--- config.mk ---
export PLATFORM = ihp-sg13g2
export DESIGN_NAME = arg_pop_scheduler
export DESIGN_NICKNAME = d
export VERILOG_FILES = /design/src/rtl/arg_pop_scheduler_pkg.sv /design/src/rtl/arg_pop_scheduler_rr_arbiter.sv /design/src/rtl/arg_pop_scheduler.sv
export SDC_FILE = /design/constraint.sdc
export NUM_CORES = 1
export LEC_CHECK = 0
export CAP_MARGIN = 10
export CELL_PAD_IN_SITES_DETAIL_PLACEMENT = 1
export CELL_PAD_IN_SITES_GLOBAL_PLACEMENT = 1
export CORE_ASPECT_RATIO = 1.4
export CORE_MARGIN = 20
export CORE_UTILIZATION = 48
export DETAILED_ROUTE_END_ITERATION = 16
export DONT_BUFFER_PORTS = 1
export HOLD_SLACK_MARGIN = 0.05
export PLACE_DENSITY_LB_ADDON = 0.1
export SLEW_MARGIN = 15
export SYNTH_ARGS = -nofsm -noshare
export SYNTH_HDL_FRONTEND = slang
export SYNTH_SLANG_ARGS = --single-unit
--- constraint.sdc ---
create_clock -name clk -period 2.4 [get_ports clk]
set_clock_uncertainty 0.05 [all_clocks]
set_input_delay 0.36 -clock clk [delete_from_list [all_inputs] [get_ports clk]]
set_output_delay 0.36 -clock clk [all_outputs]
set_load 0.05 [all_outputs]
--- src/rtl/arg_pop_scheduler_pkg.sv ---
// rtl/arg_pop_scheduler_pkg.sv - shared FSM state encoding and log2 helper for the decoder blocks
package arg_pop_scheduler_pkg;

  typedef enum logic [1:0] {
    ST_IDLE   = 2'd0,
    ST_ISSUE  = 2'd1,
    ST_SETTLE = 2'd2
  } state_e;

  // Ceiling log2, usable in parameter defaults.
  function automatic int log2c(input int n);
    int r;
    r = 0;
    while ((1 << r) < n) r++;
    return r;
  endfunction

endpackage

--- src/rtl/arg_pop_scheduler_rr_arbiter.sv ---
// rtl/arg_pop_scheduler_rr_arbiter.sv - round-robin winner search starting at a given pointer
module rr_arbiter
  import arg_pop_scheduler_pkg::*;
#(
  parameter int NUM_REQ = 4,
  parameter int ID_W    = log2c(NUM_REQ)
) (
  input  logic [NUM_REQ-1:0] req,
  input  logic [ID_W-1:0]    pointer,
  input  logic               advance,
  output logic [NUM_REQ-1:0] grant,
  output logic [ID_W-1:0]    index
);

  logic            found;
  int              cand;
  logic [ID_W-1:0] cidx;

  // Scan from pointer upward, wrapping; grant is empty unless advance is set.
  always_comb begin
    grant = '0;
    index = '0;
    found = 1'b0;
    cand  = 0;
    cidx  = '0;
    for (int k = 0; k < NUM_REQ; k++) begin
      cand = int'(pointer) + k;
      if (cand >= NUM_REQ) cand = cand - NUM_REQ;
      cidx = ID_W'(cand);
      if (advance && !found && req[cidx]) begin
        found       = 1'b1;
        grant[cidx] = 1'b1;
        index       = cidx;
      end
    end
  end

endmodule

--- src/rtl/arg_pop_scheduler.sv ---
// rtl/arg_pop_scheduler.sv - round-robin bit-pop scheduler in front of a decoder window
// Optional grant_count statistics output enabled by ARG_POP_SCHEDULER_STATS_EN.
module arg_pop_scheduler
  import arg_pop_scheduler_pkg::*;
#(
  parameter int WIDTH_OUT      = 64,
  parameter int LOG2_WIDTH_OUT = log2c(WIDTH_OUT),
  parameter int NUM_REQ        = 4
) (
  input  logic                              clk,
  input  logic                              rst,
  input  logic [NUM_REQ-1:0]                req_valid,
  input  logic [NUM_REQ*LOG2_WIDTH_OUT-1:0] req_len,
  output logic [NUM_REQ-1:0]                req_ack,
  output logic                              resp_valid,
  output logic [log2c(NUM_REQ)-1:0]         resp_id,
  output logic [WIDTH_OUT-1:0]              resp_data,
  input  logic                              dec_ready,
  input  logic [WIDTH_OUT-1:0]              dec_q,
  output logic [LOG2_WIDTH_OUT-1:0]         dec_pop
`ifdef ARG_POP_SCHEDULER_STATS_EN
  ,
  output logic [31:0]                       grant_count
`endif
);

  localparam int ID_W = log2c(NUM_REQ);
  localparam int SH_W = LOG2_WIDTH_OUT + 1;

  state_e                    state_q;
  logic [ID_W-1:0]           ptr_q, ptr_d;
  logic [NUM_REQ-1:0]        ack_q;
  logic [LOG2_WIDTH_OUT-1:0] pop_q;
  logic                      rv_q;
  logic [ID_W-1:0]           id_q;

  logic                      start;
  logic [NUM_REQ-1:0]        arb_grant;
  logic [ID_W-1:0]           arb_idx;
  logic [LOG2_WIDTH_OUT-1:0] win_len;
  logic [SH_W-1:0]           shamt;

  assign start = (state_q == ST_IDLE) && dec_ready && (|req_valid);

  rr_arbiter #(
    .NUM_REQ (NUM_REQ),
    .ID_W    (ID_W)
  ) u_rr_arbiter (
    .req     (req_valid),
    .pointer (ptr_q),
    .advance (start),
    .grant   (arb_grant),
    .index   (arb_idx)
  );

  always_comb begin
    win_len = '0;
    for (int i = 0; i < NUM_REQ; i++) begin
      if (arb_idx == ID_W'(i)) win_len = req_len[i*LOG2_WIDTH_OUT +: LOG2_WIDTH_OUT];
    end
  end

  assign ptr_d = (int'(arb_idx) == NUM_REQ - 1) ? '0 : arb_idx + ID_W'(1);

  // Outputs are registered on entry to ISSUE and self-clear on the next edge.
  always_ff @(posedge clk or posedge rst) begin
    if (rst) begin
      state_q <= ST_IDLE;
      ptr_q   <= '0;
      ack_q   <= '0;
      pop_q   <= '0;
      rv_q    <= 1'b0;
      id_q    <= '0;
    end else begin
      ack_q <= '0;
      pop_q <= '0;
      rv_q  <= 1'b0;
      id_q  <= '0;
      case (state_q)
        ST_IDLE: begin
          if (start) begin
            state_q <= ST_ISSUE;
            ptr_q   <= ptr_d;
            ack_q   <= arb_grant;
            pop_q   <= win_len;
            rv_q    <= 1'b1;
            id_q    <= arb_idx;
          end
        end
        ST_ISSUE: state_q <= ST_SETTLE;
        default:  state_q <= ST_IDLE;
      endcase
    end
  end

  // Oldest bits sit at the top of the window; a zero length must yield zero.
  assign shamt = SH_W'(WIDTH_OUT) - SH_W'(pop_q);

  always_comb begin
    resp_data = '0;
    if (state_q == ST_ISSUE && pop_q != '0) resp_data = dec_q >> shamt;
  end

  assign req_ack    = ack_q;
  assign dec_pop    = pop_q;
  assign resp_valid = rv_q;
  assign resp_id    = id_q;

`ifdef ARG_POP_SCHEDULER_STATS_EN
  logic [31:0] cnt_q;

  always_ff @(posedge clk or posedge rst) begin
    if (rst) begin
      cnt_q <= '0;
    end else if (state_q == ST_ISSUE && pop_q != '0 && cnt_q != '1) begin
      cnt_q <= cnt_q + 32'd1;
    end
  end

  assign grant_count = cnt_q;
`endif

endmodule
After elaboration in Yosys (flattened, before gate mapping)
Index checks and enable logic that the tools add are counted.
Storage, ports and cells
  bits in registers: 17
  output and inout bits: 77
Cells by class
  equal/unequal tests: 6
  shift operators: 1
  $lt $le $gt $ge: 12
  add/subtract/negate cells: 9
  multiplexer cells: 47
  reductions and logical operators: 22
  bitwise operators: 3
Operators with widths (count)
  two-way mux 64 bit: 1
  >> shifter 64 x 7 -> 64 bit: 1
  two-way mux 6 bit: 6
  two-way mux 2 bit: 12
  two-way mux 4 bit: 6
  logical AND 1 bit: 14
  two-way mux 1 bit: 13
  less-than comparator 2 x 3 -> 1 bit (second input constant): 4
  OR 4 bit: 3
  greater-or-equal comparator 3 bit (second input constant): 3
  binary-select mux 1 bit (select 2 bit): 4
  demux 1 bit (select 2 bit): 4
  greater-or-equal comparator 2 x 1 -> 1 bit (second input constant): 4
  subtractor 2 x 1 -> 2 bit (second input constant): 4
  subtractor 7 x 6 -> 7 bit (first input constant): 1
  adder 2 x 2 -> 3 bit (second input constant): 2
  equality test 2 x 1 -> 1 bit (second input constant): 3
  nonzero test 6 bit: 1
  equality test 2 bit (second input constant): 2
  zero test 2 bit: 2
  case mux 2 bit (2 select lines): 1
  OR reduction 4 bit: 1
  adder 2 x 1 -> 3 bit (second input constant): 1
  greater-or-equal comparator 2 x 3 -> 1 bit (second input constant): 1
  4 further kinds: 6

Longest topological paths before layout
Gate-level depths: netlist (run 1).
  word-level depth: 25
  depth in mapped cells: 11

Cells and area by module
A second synthesis (run 1) with hierarchy kept.
Second synthesis, totals
  cells, all modules: 686
  area total of the unflattened synthesis: 11096.1 um2
Modules (own cells, without submodules)
  arg_pop_scheduler: cells each 651, area an instance 10727.9 um2, times used 1
  rr_arbiter: cells each 35, area an instance 368.2 um2, times used 1

Worst setup path before layout (run 1)
No wires, ideal clock.
  path kind: register -> output
  start: register pop_q[0] (netlist: dec_pop[0])
  end: output resp_data[31]
  arrival time: 1765 ps
  required time: 1990 ps
  path slack: 225 ps
  cell stages (with the launch flop): 10
  path buffers: 4
  cell sequence: dfrbpq_1 > buf_8 > buf_16 > buf_8 > buf_2 > nor4_1 > or4_1 > nor3_1 > a21oi_1 > a221oi_1
Between the ends
  cells in the longest elaborated chain, start to end: 3
  elaborated cells on any way between the ends: 5
Ends and longest elaborated chain
  start, declared: RTL line arg_pop_scheduler.sv:33  | logic [LOG2_WIDTH_OUT-1:0] pop_q;
  start signal, assigned: RTL line arg_pop_scheduler.sv:85  | pop_q <= win_len;
  subtractor 7 x 6 -> 7 bit / nonzero test 6 bit (equally long branches): RTL line arg_pop_scheduler.sv:97, arg_pop_scheduler.sv:101
  >> shifter 64 x 7 -> 64 bit / logical AND 1 bit (equally long branches): RTL line arg_pop_scheduler.sv:101  | if (state_q == ST_ISSUE && pop_q != '0) resp_data = dec_q >> shamt;
  two-way mux 64 bit *: RTL line arg_pop_scheduler.sv:101
  end, declared: RTL line arg_pop_scheduler.sv:17  | output logic [WIDTH_OUT-1:0] resp_data,
Every way passes the cells marked *; elsewhere a longest branch is shown, timed or not.

Final worst setup path (run 1)
  start: register pop_q[2] (netlist: dec_pop[2])
  end: output resp_data[0]
Same word-level chain as after synthesis.

==> results of run 1 <==
-- cells by family after synthesis --
family,synth area share [%]
other,0.07030
and+or+nand+nor,18.42
buffers and inverters,11.76
xor gates and xnor gates,0.8435
muxes,46.01
AOI/OAI and AO/OA,14.84
DFF,8.066
-- layer usage --
metal / track usage [%] / part of all wire, % / vias to the layer above
Metal4: 1.410 / 7.1 / 2
Metal3: 17.38 / 42 / 249
Metal1: - / - / 2829
Metal2: 32.82 / 51 / 3093
Metal5: 0 / 0.012 / -
-- layout make-up --
cell class              count  area share [%]
clock buffers               5           1.008
clock inverters             3          0.1395
inverters                  26           1.225
multi-input cells         536           70.78
flip-flops and latches     17           7.132
tie cells                   1         0.06202
repair buffers            178           19.66
-- metrics by stage --
| stage | setup WS [ns] | std cells | instance area, um^2 |
|---|---|---|---|
| floorplan | 0.2253 | 658 | 10330 |
| global placement | 0.1665 | 753 | 11450 |
| detailed placement | 0.1268 | 753 | 11450 |
| CTS | 0.005146 | 762 | 11610 |
| global route | 0.0006033 | 766 | 11700 |
| finish | 0.08724 | 766 | 11700 |
-- final timing paths --
check                          endpoint   startpoint  slack [ns]
setup / recovery           resp_data[0]   dec_pop[2]        0.09
hold / removal               dec_pop[5]  req_len[17]        0.30
setup reg to reg             dec_pop[2]   state_q[1]        0.81
hold reg to reg                ptr_q[1]     ptr_q[1]        0.35
max in group asynchronous    req_ack[3]          rst        1.42
min in group asynchronous    req_ack[2]          rst        0.36
-- sequential cells by signal, summed over array words and instances (netlist names) --
name,cells
dec_pop,6
req_ack,4
ptr_q,2
resp_id,2
state_q,2
resp_valid,1
-- power by group through the flow --
stage               clock, mW  combinational (mW)  sequential [mW]
CTS                     0.236                5.70            0.563
global route            0.251                6.17            0.571
floorplan                   0                4.58            0.569
global placement            0                5.58            0.563
finish                  0.234                5.84            0.565
detailed placement          0                5.67            0.565
-- synth_stat cells, types with 7 or more instances --
library cell	n
mux4_1	87
mux2_1	78
nor2_1	63
o21ai_1	55
nand2_1	40
a22oi_1	35
buf_2	28
a21oi_1	27
inv_1	25
nand3_1	22
buf_1	19
nor3_1	18
dfrbpq_1	17
and2_1	16
a21o_1	15
buf_8	15
nand2b_1	15
buf_4	13
a221oi_1	12
and3_1	7
-- timing repair --
| item | in CTS | in global routing |
|---|---|---|
| gates resized for setup | 1 | 18 |
| setup buffers | 1 | 4 |
| pin swaps | 1 | 3 |
| endpoints found under the setup margin | 4 | 36 |
==> results_dict.tcl, run 1 <==
set metrics [dict create \
    synth_area_leader_cell "mux4_1" \
    clockBufferDepth 2 \
    seq_area_um2 834.6 \
    yosysWarnings 1 \
    slew_headroom_pct 83.71 \
    finalSetupTns_ns 0 \
    wl_per_cell_um 43.97 \
    critPathLaunchType "register" \
    clkSinkCount 17 \
    drv_fanout 0 \
    critPathCaptureType "output pin" \
    wl_metal4_mm 2.400 \
    p_seq_share_pct 8.5 \
    die_area_mm2 0.03501 \
    antenna_left 0 \
    dpl.hpwl_mm 29.69 \
    min_period_over_period_pct 96.37 \
    clkLatencyLatePin_ns 0.14 \
    nNetsFinal 860 \
    wirelength_mm 33.68 \
    hold_ws_ns 0.3043 \
    num_vias 6173 \
    powerDensity_mw_per_mm2 567.5 \
    worstPathRequired_ns 1.99 \
    arrival_ns 1.90 \
    total_power_mw 6.642 \
    vias_per_cell 8.059 \
    ys_ff_latch 17 \
    switching_share_pct 47.94 \
    fmax_mhz 432.4 \
    syn_area_mm2 0.01033 \
    yosysTopAreaCellShare_pct 32.11 \
    syn_nets 753 \
    grt_pass1_vias 5976 \
    period_minus_slack_ns 2.313 \
    fill_cells 1445 \
    io_pins 172 \
    die_height_um 213.5 \
    p_clk_share_pct 3.5 \
    cts_root_buffer "buf_8" \
    reg2reg_depth 7 \
    drc 0 \
    antenna_found_initial 0 \
    cts_tree "built" \
    cpMostUsedCell "nand2_1" \
    finalHoldViolCount 0 \
    ys_seq_area_share_pct 8.066 \
    worst-path-stages 10 \
    drive_gt1_share_pct 16.06 \
    crit_family "buffers and inverters" \
    design.core.area_mm2 0.02098 \
    grt_overflow 0 \
    outcome "finished clean" \
    initial_utilization_pct 49.21 \
    clkTransAtPathRegs_ns 0.02 \
    peakVddDrop_mv 11.95 \
    hold_buffers 0 \
    internal_power_mw 3.457 \
    htreeDepth 2 \
    grt_max_degree 11 \
    cp_slowest_cell "mux4_1" \
    maxSlewViolCount 0 \
    metal3_length_mm 14.00 \
    multi_input_area_mm2 0.008283 \
    fp.dieW_um 164.0 \
    setup_viol 0 \
    worstMarginPinSlew_ns 0.4085 \
    hp-class "in -> reg" \
    grt_pass1_wl_mm 48.07 \
    rsz0062_at_grt "false" \
    synth_ff_type "dfrbpq_1" \
    synth_area_leaders "mux4_1 32%, mux2_1 14%, dfrbpq_1 8.1%" \
    power_frac_comb_pct 88.0 \
    io_buffers 0 \
    drt_iter0_markers 464 \
    fin_util_pct 55.77 \
    crit_fanout 8 \
    p_leak_nw 591.0 \
    well_tap_count 0 \
    crit_buf_inv 4 \
    hold-path-cell-count 2 \
    synth_cell_types 38 \
    fp-row-count 45 \
    maxCapViolCount 0 \
    netlist_instances 658 \
    diodes 0 \
    grtUsageTotal_pct 12.43 \
    crit_type "reg -> out" \
    max_stage_delay_ns 0.32 \
    syn_avg_cell_area_um2 15.69 \
    syn2layout_area_growth_pct 13.34 \
    switchingPower_mw 3.184 \
    final_common_cell "mux4_1" \
    mostFrequentLayoutCells "87 x mux4_1, 78 x mux2_1, 77 x buf_1" \
    cts_made_buffers 5 \
    cp_cell_sequence "buf_2 > or3_1 > nand2_1 > buf_4 > buf_1 > mux4_1 > mux2_1 > nand2_1 > o21ai_1 > buf_8" \
    firstDrtPassIters 4 \
    place.gp.congestion 0.6033 \
    metal2_length_mm 17.28 \
]
No activity file was read; power rests on OpenSTA's default activity.
==> run 2, diff against run 1 <==
==> constraint.sdc (replaced) <==
create_clock -name clk -period 1.9 [get_ports clk]
set_clock_uncertainty 0.05 [all_clocks]
set_input_delay 0.285 -clock clk [delete_from_list [all_inputs] [get_ports clk]]
set_output_delay 0.285 -clock clk [all_outputs]
set_load 0.05 [all_outputs]
==> run 2 against run 1 <==
Net effect:
- the flow now finishes with violations (negative setup slack)
- global-route usage rose by 1.3 points
- sequential share of layout area fell by 1.0 points
- combinational power rose by 63%
- sequential cell count did not move
- die area did not move
- via count rose by 14%
- largest cell class unchanged
- highest routed layer unchanged
==> results_dict.tcl, run 2 (synthesized netlist as in run 1, its figures left out) <==
set metrics [dict create \
    crit_type "reg -> out" \
    worstPathRequired_ns 1.56 \
    dpl.hpwl_mm 30.59 \
    clkSinkCount 17 \
    metal2_length_mm 19.39 \
    nNetsFinal 955 \
    maxCapViolCount 0 \
    min_period_over_period_pct 107.9 \
    reg2reg_from "state_q[0]" \
    wirelength_mm 39.08 \
    firstDrtPassIters 5 \
    crit_fanout 8 \
    instances_no_fill 861 \
    critPathCaptureType "output pin" \
    p_leak_nw 494.6 \
    die_height_um 213.5 \
    crit_path_end "resp_data[4]" \
    outcome "finished, violations left" \
    hold-path-cell-count 2 \
    dpl.cell_count 782 \
    worst_slack_ns -0.1497 \
    clkLatencyLatePin_ns 0.14 \
    drive_gt1_share_pct 29.38 \
    hold_ws_ns 0.2289 \
    fp-row-count 45 \
    cts_tree "built" \
    clkTransAtPathRegs_ns 0.03 \
    rsz0062_at_grt "true" \
    arrival_ns 1.71 \
    well_tap_count 0 \
    reg2reg_depth 6 \
    drc 0 \
    largest_reg_flops 6 \
    vias_per_cell 8.158 \
    num_vias 7024 \
    peakVddDrop_mv 14.09 \
    antenna_left 0 \
    violations "negative setup slack" \
    clockBufferDepth 2 \
    mostFrequentLayoutCells "110 x buf_1, 87 x mux4_1, 85 x buf_8" \
    wl_per_cell_um 45.39 \
    syn2layout_area_growth_pct 32.82 \
    placed_area_mm2 0.01211 \
    cp-startpoint "dec_pop[0]" \
    fin_area_mm2 0.01372 \
    r2r_end "dec_pop[2]" \
    hp-class "in -> reg" \
    cts_root_buffer "buf_8" \
    cts_made_buffers 5 \
    io_buffers 0 \
    finalHoldViolCount 0 \
    initial_utilization_pct 49.21 \
    diodes 0 \
    critPathLaunchType "register" \
    metal3_length_mm 15.30 \
    fill_cells 1347 \
    die_area_mm2 0.03501 \
    powerDensity_mw_per_mm2 766.7 \
    design.core.area_mm2 0.02098 \
    drv_fanout 0 \
    r2r_slack_ns 0.32 \
    grt_max_degree 11 \
    period_minus_slack_ns 2.050 \
    fmax_mhz 487.9 \
    htreeDepth 2 \
    wl_metal4_mm 4.354 \
    dp_slack_ns -0.1815 \
    io_pins 172 \
    place.gp.congestion 0.6240 \
    final_common_cell "buf_1" \
    grt_pass1_wl_mm 52.73 \
    maxSlewViolCount 0 \
    setup_viol 45 \
    grt_overflow 0 \
    fp.dieW_um 164.0 \
    drt_iter0_markers 725 \
    antenna_found_initial 0 \
    slew_headroom_pct 86.36 \
    grtUsageTotal_pct 13.71 \
    grt_pass1_vias 6389 \
    worstMarginPinSlew_ns 0.3420 \
]
run 2: cell types whose count changed in the layout (fill, tap and decap cells not counted), moves of 11 or more:
| cell | previous run | this run |
|---|---|---|
| nor2_1 | 62 | 39 |
| buf_8 | 51 | 85 |
| buf_2 | 26 | 37 |
| buf_16 | 0 | 11 |
| nor2_2 | 5 | 28 |
| mux2_1 | 78 | 67 |
| mux2_2 | 1 | 12 |
| buf_1 | 77 | 110 |
run 2: cell type report:
class / instances / area [um^2] / area share [%]
sequential: 17 / 838.3 / 6.112
multi-input combinational: 536 / 8564 / 62.44
inverter: 26 / 143.3 / 1.045
tie: 1 / 7.258 / 0.05292
clock buffer: 5 / 117.9 / 0.8599
clock inverter: 3 / 16.33 / 0.1191
timing repair buffer: 273 / 4028 / 29.37
run 2: stage by stage:
step	setup TNS, ns	utilization, %	total power [mW]
4_1_cts	-1.158	61.66	9.401
5_1_grt	-7.507	65.36	10.93
3_5_place_dp	-2.011	57.73	8.455
6_report	-2.811	65.36	10.51
2_1_floorplan	-0.8042	-	6.623
3_3_place_gp	0	57.69	8.295
run 2: worst min-delay path by stage:
stage / from / to / slack, ns
5_1_grt: req_len[1] / dec_pop[1] / 0.22
6_report: req_len[13] / dec_pop[1] / 0.23
4_1_cts: req_len[1] / dec_pop[1] / 0.22
3_5_place_dp: ptr_q[1] / ptr_q[1] / 0.33
2_1_floorplan: state_q[0] / state_q[1] / 0.30
3_3_place_gp: ptr_q[1] / ptr_q[1] / 0.32
run 2: report_power, final:
part	switching, mW	total [mW]	internal [mW]
sequential	0.102	0.704	0.602
clock	0.102	0.301	0.198
combinational	4.63	9.51	4.88
run 2: worst max-delay path, cell delays in order, from the launching register on:
cell and delay, ns:
dfrbpq_2 0.19, buf_8 0.09, nor3_2 0.11, xnor2_1 0.14, buf_8 0.13, buf_16 0.08
buf_16 0.07, buf_1 0.08, mux2_1 0.18, mux2_2 0.16, a22oi_1 0.11, nand2b_1 0.12
buf_8 0.11
run 2: timing repair:
item | 4_1_cts | 5_1_grt
setup endpoints to repair | 51 | 61
cloned | 0 | 0
setup buffers | 38 | 38
hold buffers | 0 | 0
pin swaps | 32 | 49
gates resized for setup | 60 | 88
run 2: routing by layer:
metal   share of wire, %  GRT usage, %
Metal2                50         36.96
Metal3                39         18.45
Metal4                11         1.694
Metal5              0.10             0
==> run 3, diff against run 2 <==
--- a/config.mk
+++ b/config.mk
@@ -10,7 +10,7 @@
 export CELL_PAD_IN_SITES_GLOBAL_PLACEMENT = 1
 export CORE_ASPECT_RATIO = 1.4
 export CORE_MARGIN = 20
-export CORE_UTILIZATION = 48
+export CORE_UTILIZATION = 40
 export DETAILED_ROUTE_END_ITERATION = 16
 export DONT_BUFFER_PORTS = 1
 export HOLD_SLACK_MARGIN = 0.05
==> run 3 against run 2 <==
Net effect:
- sequential share of layout area barely moved
- register-to-register slack improved by 0.08 ns
- wire length fell by 5.7%
- the flow still finishes with violations (negative setup slack)
- worst setup slack improved by 0.063 ns
- final area rose by 0.16%
- clock power barely moved
- critical path type unchanged
==> results_dict.tcl, run 3 (synthesized netlist as in run 1, its figures left out) <==
set metrics [dict create \
    place.gp.congestion 0.5957 \
    hp-class "in -> reg" \
    peakVddDrop_mv 15.98 \
    well_tap_count 0 \
    num_vias 6645 \
    power_frac_comb_pct 90.2 \
    setup_viol 35 \
    drv_fanout 0 \
    hold_ws_ns 0.2359 \
    worstMarginPinSlew_ns 0.3083 \
    worst_slack_ns -0.08664 \
    maxSlewViolCount 0 \
    cts_made_buffers 5 \
    wirelength_mm 36.85 \
    min_from "req_len[15]" \
    die_area_mm2 0.04045 \
    outcome "finished, violations left" \
    mostFrequentLayoutCells "115 x buf_1, 91 x buf_8, 87 x mux4_1" \
    reg2reg_from "state_q[1]" \
    dpl.hpwl_mm 31.58 \
    arrival_ns 1.65 \
    crit_fanout 8 \
    die_height_um 230.1 \
    switchingPower_mw 4.567 \
    antenna_left 0 \
    wl_per_cell_um 41.83 \
    final_common_cell "buf_1" \
    grt_pass1_vias 6412 \
    clkSinkCount 17 \
    maxCapViolCount 0 \
    switching_share_pct 44.35 \
    worstPathRequired_ns 1.56 \
    hold-path-cell-count 2 \
    vias_per_cell 7.543 \
    cts_tree "built" \
    p_leak_nw 749.4 \
    drive_gt1_share_pct 28.04 \
    slew_headroom_pct 87.70 \
    diodes 0 \
    drt_iter0_markers 478 \
    fp.dieW_um 175.8 \
    seq_area_um2 838.3 \
    p_clk_share_pct 2.9 \
    min_period_over_period_pct 104.6 \
    r2r_end "dec_pop[2]" \
    powerDensity_mw_per_mm2 749.7 \
    finalHoldViolCount 0 \
    grt_overflow 0 \
    hold_buffers 0 \
    critPathLaunchType "register" \
    p_seq_share_pct 6.9 \
    cts_root_buffer "buf_8" \
    fill_cells 1685 \
    fp-row-count 49 \
    crit_type "reg -> out" \
    multi_input_area_mm2 0.008459 \
    clkLatencyLatePin_ns 0.14 \
    firstDrtPassIters 5 \
    drc 0 \
    reg2reg_depth 7 \
    r2r_slack_ns 0.40 \
    critPathCaptureType "output pin" \
    initial_utilization_pct 41.19 \
    dp_slack_ns -0.02020 \
    largest_reg_flops 6 \
    clockBufferDepth 2 \
    io_pins 172 \
    min_to "dec_pop[3]" \
    nNetsFinal 975 \
    internal_power_mw 5.731 \
    htreeDepth 2 \
    grt_pass1_wl_mm 52.01 \
    grt_max_degree 11 \
    grtUsageTotal_pct 11.68 \
    clkTransAtPathRegs_ns 0.03 \
    io_buffers 0 \
    antenna_found_initial 0 \
    violations "negative setup slack" \
    design.core.area_mm2 0.02507 \
    period_minus_slack_ns 1.987 \
    fmax_mhz 503.4 \
    syn2layout_area_growth_pct 33.03 \
    rsz0062_at_grt "true" \
]
run 3: layout make-up:
cell class | count | area share (%)
multi-input cells | 536 | 61.58
repair buffers | 293 | 30.23
flip-flops and latches | 17 | 6.102
inverters | 26 | 1.057
clock buffers | 5 | 0.8585
clock inverters | 3 | 0.1189
tie cells | 1 | 0.05283
run 3: worst max-delay path, cell delays in order (launching register included):
cell and delay (ns):
dfrbpq_2 0.22, buf_8 0.10, buf_1 0.07, o21ai_1 0.13
buf_1 0.11, and2_2 0.19, a221oi_1 0.12, buf_2 0.12
o21ai_1 0.11, nand3_1 0.13, o21ai_1 0.09, buf_8 0.13
run 3: power groups by stage:
| stage | logic [mW] | clock network [mW] | registers [mW] |
|---|---|---|---|
| after global placement | 7.72 | 0 | 0.703 |
| final | 9.29 | 0.298 | 0.706 |
| after detailed placement | 7.85 | 0 | 0.705 |
| after floorplan | 5.90 | 0 | 0.722 |
| after CTS | 8.38 | 0.302 | 0.706 |
| after global routing | 9.76 | 0.318 | 0.715 |
run 3: worst max path at each step:
stage,startpoint,end,slack [ns],cells after the start
4_1_cts,dec_pop[1],resp_data[10],-0.05,8
2_1_floorplan,dec_pop[0],resp_data[31],-0.09,9
5_1_grt,dec_pop[1],resp_data[7],-0.17,11
3_5_place_dp,dec_pop[0],resp_data[22],-0.02,9
3_3_place_gp,dec_pop[1],resp_data[13],0.03,9
6_report,dec_pop[1],resp_data[7],-0.09,11
run 3: stage by stage:
stage                     std cells  power (mW)  cell area, um^2  utilization, %  TNS [ns]
final                           881       10.30            13740           54.79    -1.383
after global routing            881       10.79            13740           54.79    -5.180
after CTS                       852       9.391            13050           52.03   -0.8803
after detailed placement        814       8.558            12350           49.26  -0.05355
after global placement          814       8.420            12350           49.26         0
after floorplan                 658       6.623            10440               -   -0.8042
run 3: metal layers:
metal	wire length (um)	part of all wire, %	track usage [%]	vias up
Metal3	14950	41	16.22	273
Metal2	19640	53	32.07	3303
Metal1	-	-	-	3067
Metal5	3	0.0081	0	-
Metal4	2257	6.1	0.5338	2
run 3: timing repair:
item                       4_1_cts  5_1_grt
setup endpoints to repair       55       57
cloned                           0        0
resized for setup               64       73
setup buffers                   30       30
pin swaps                       31       40
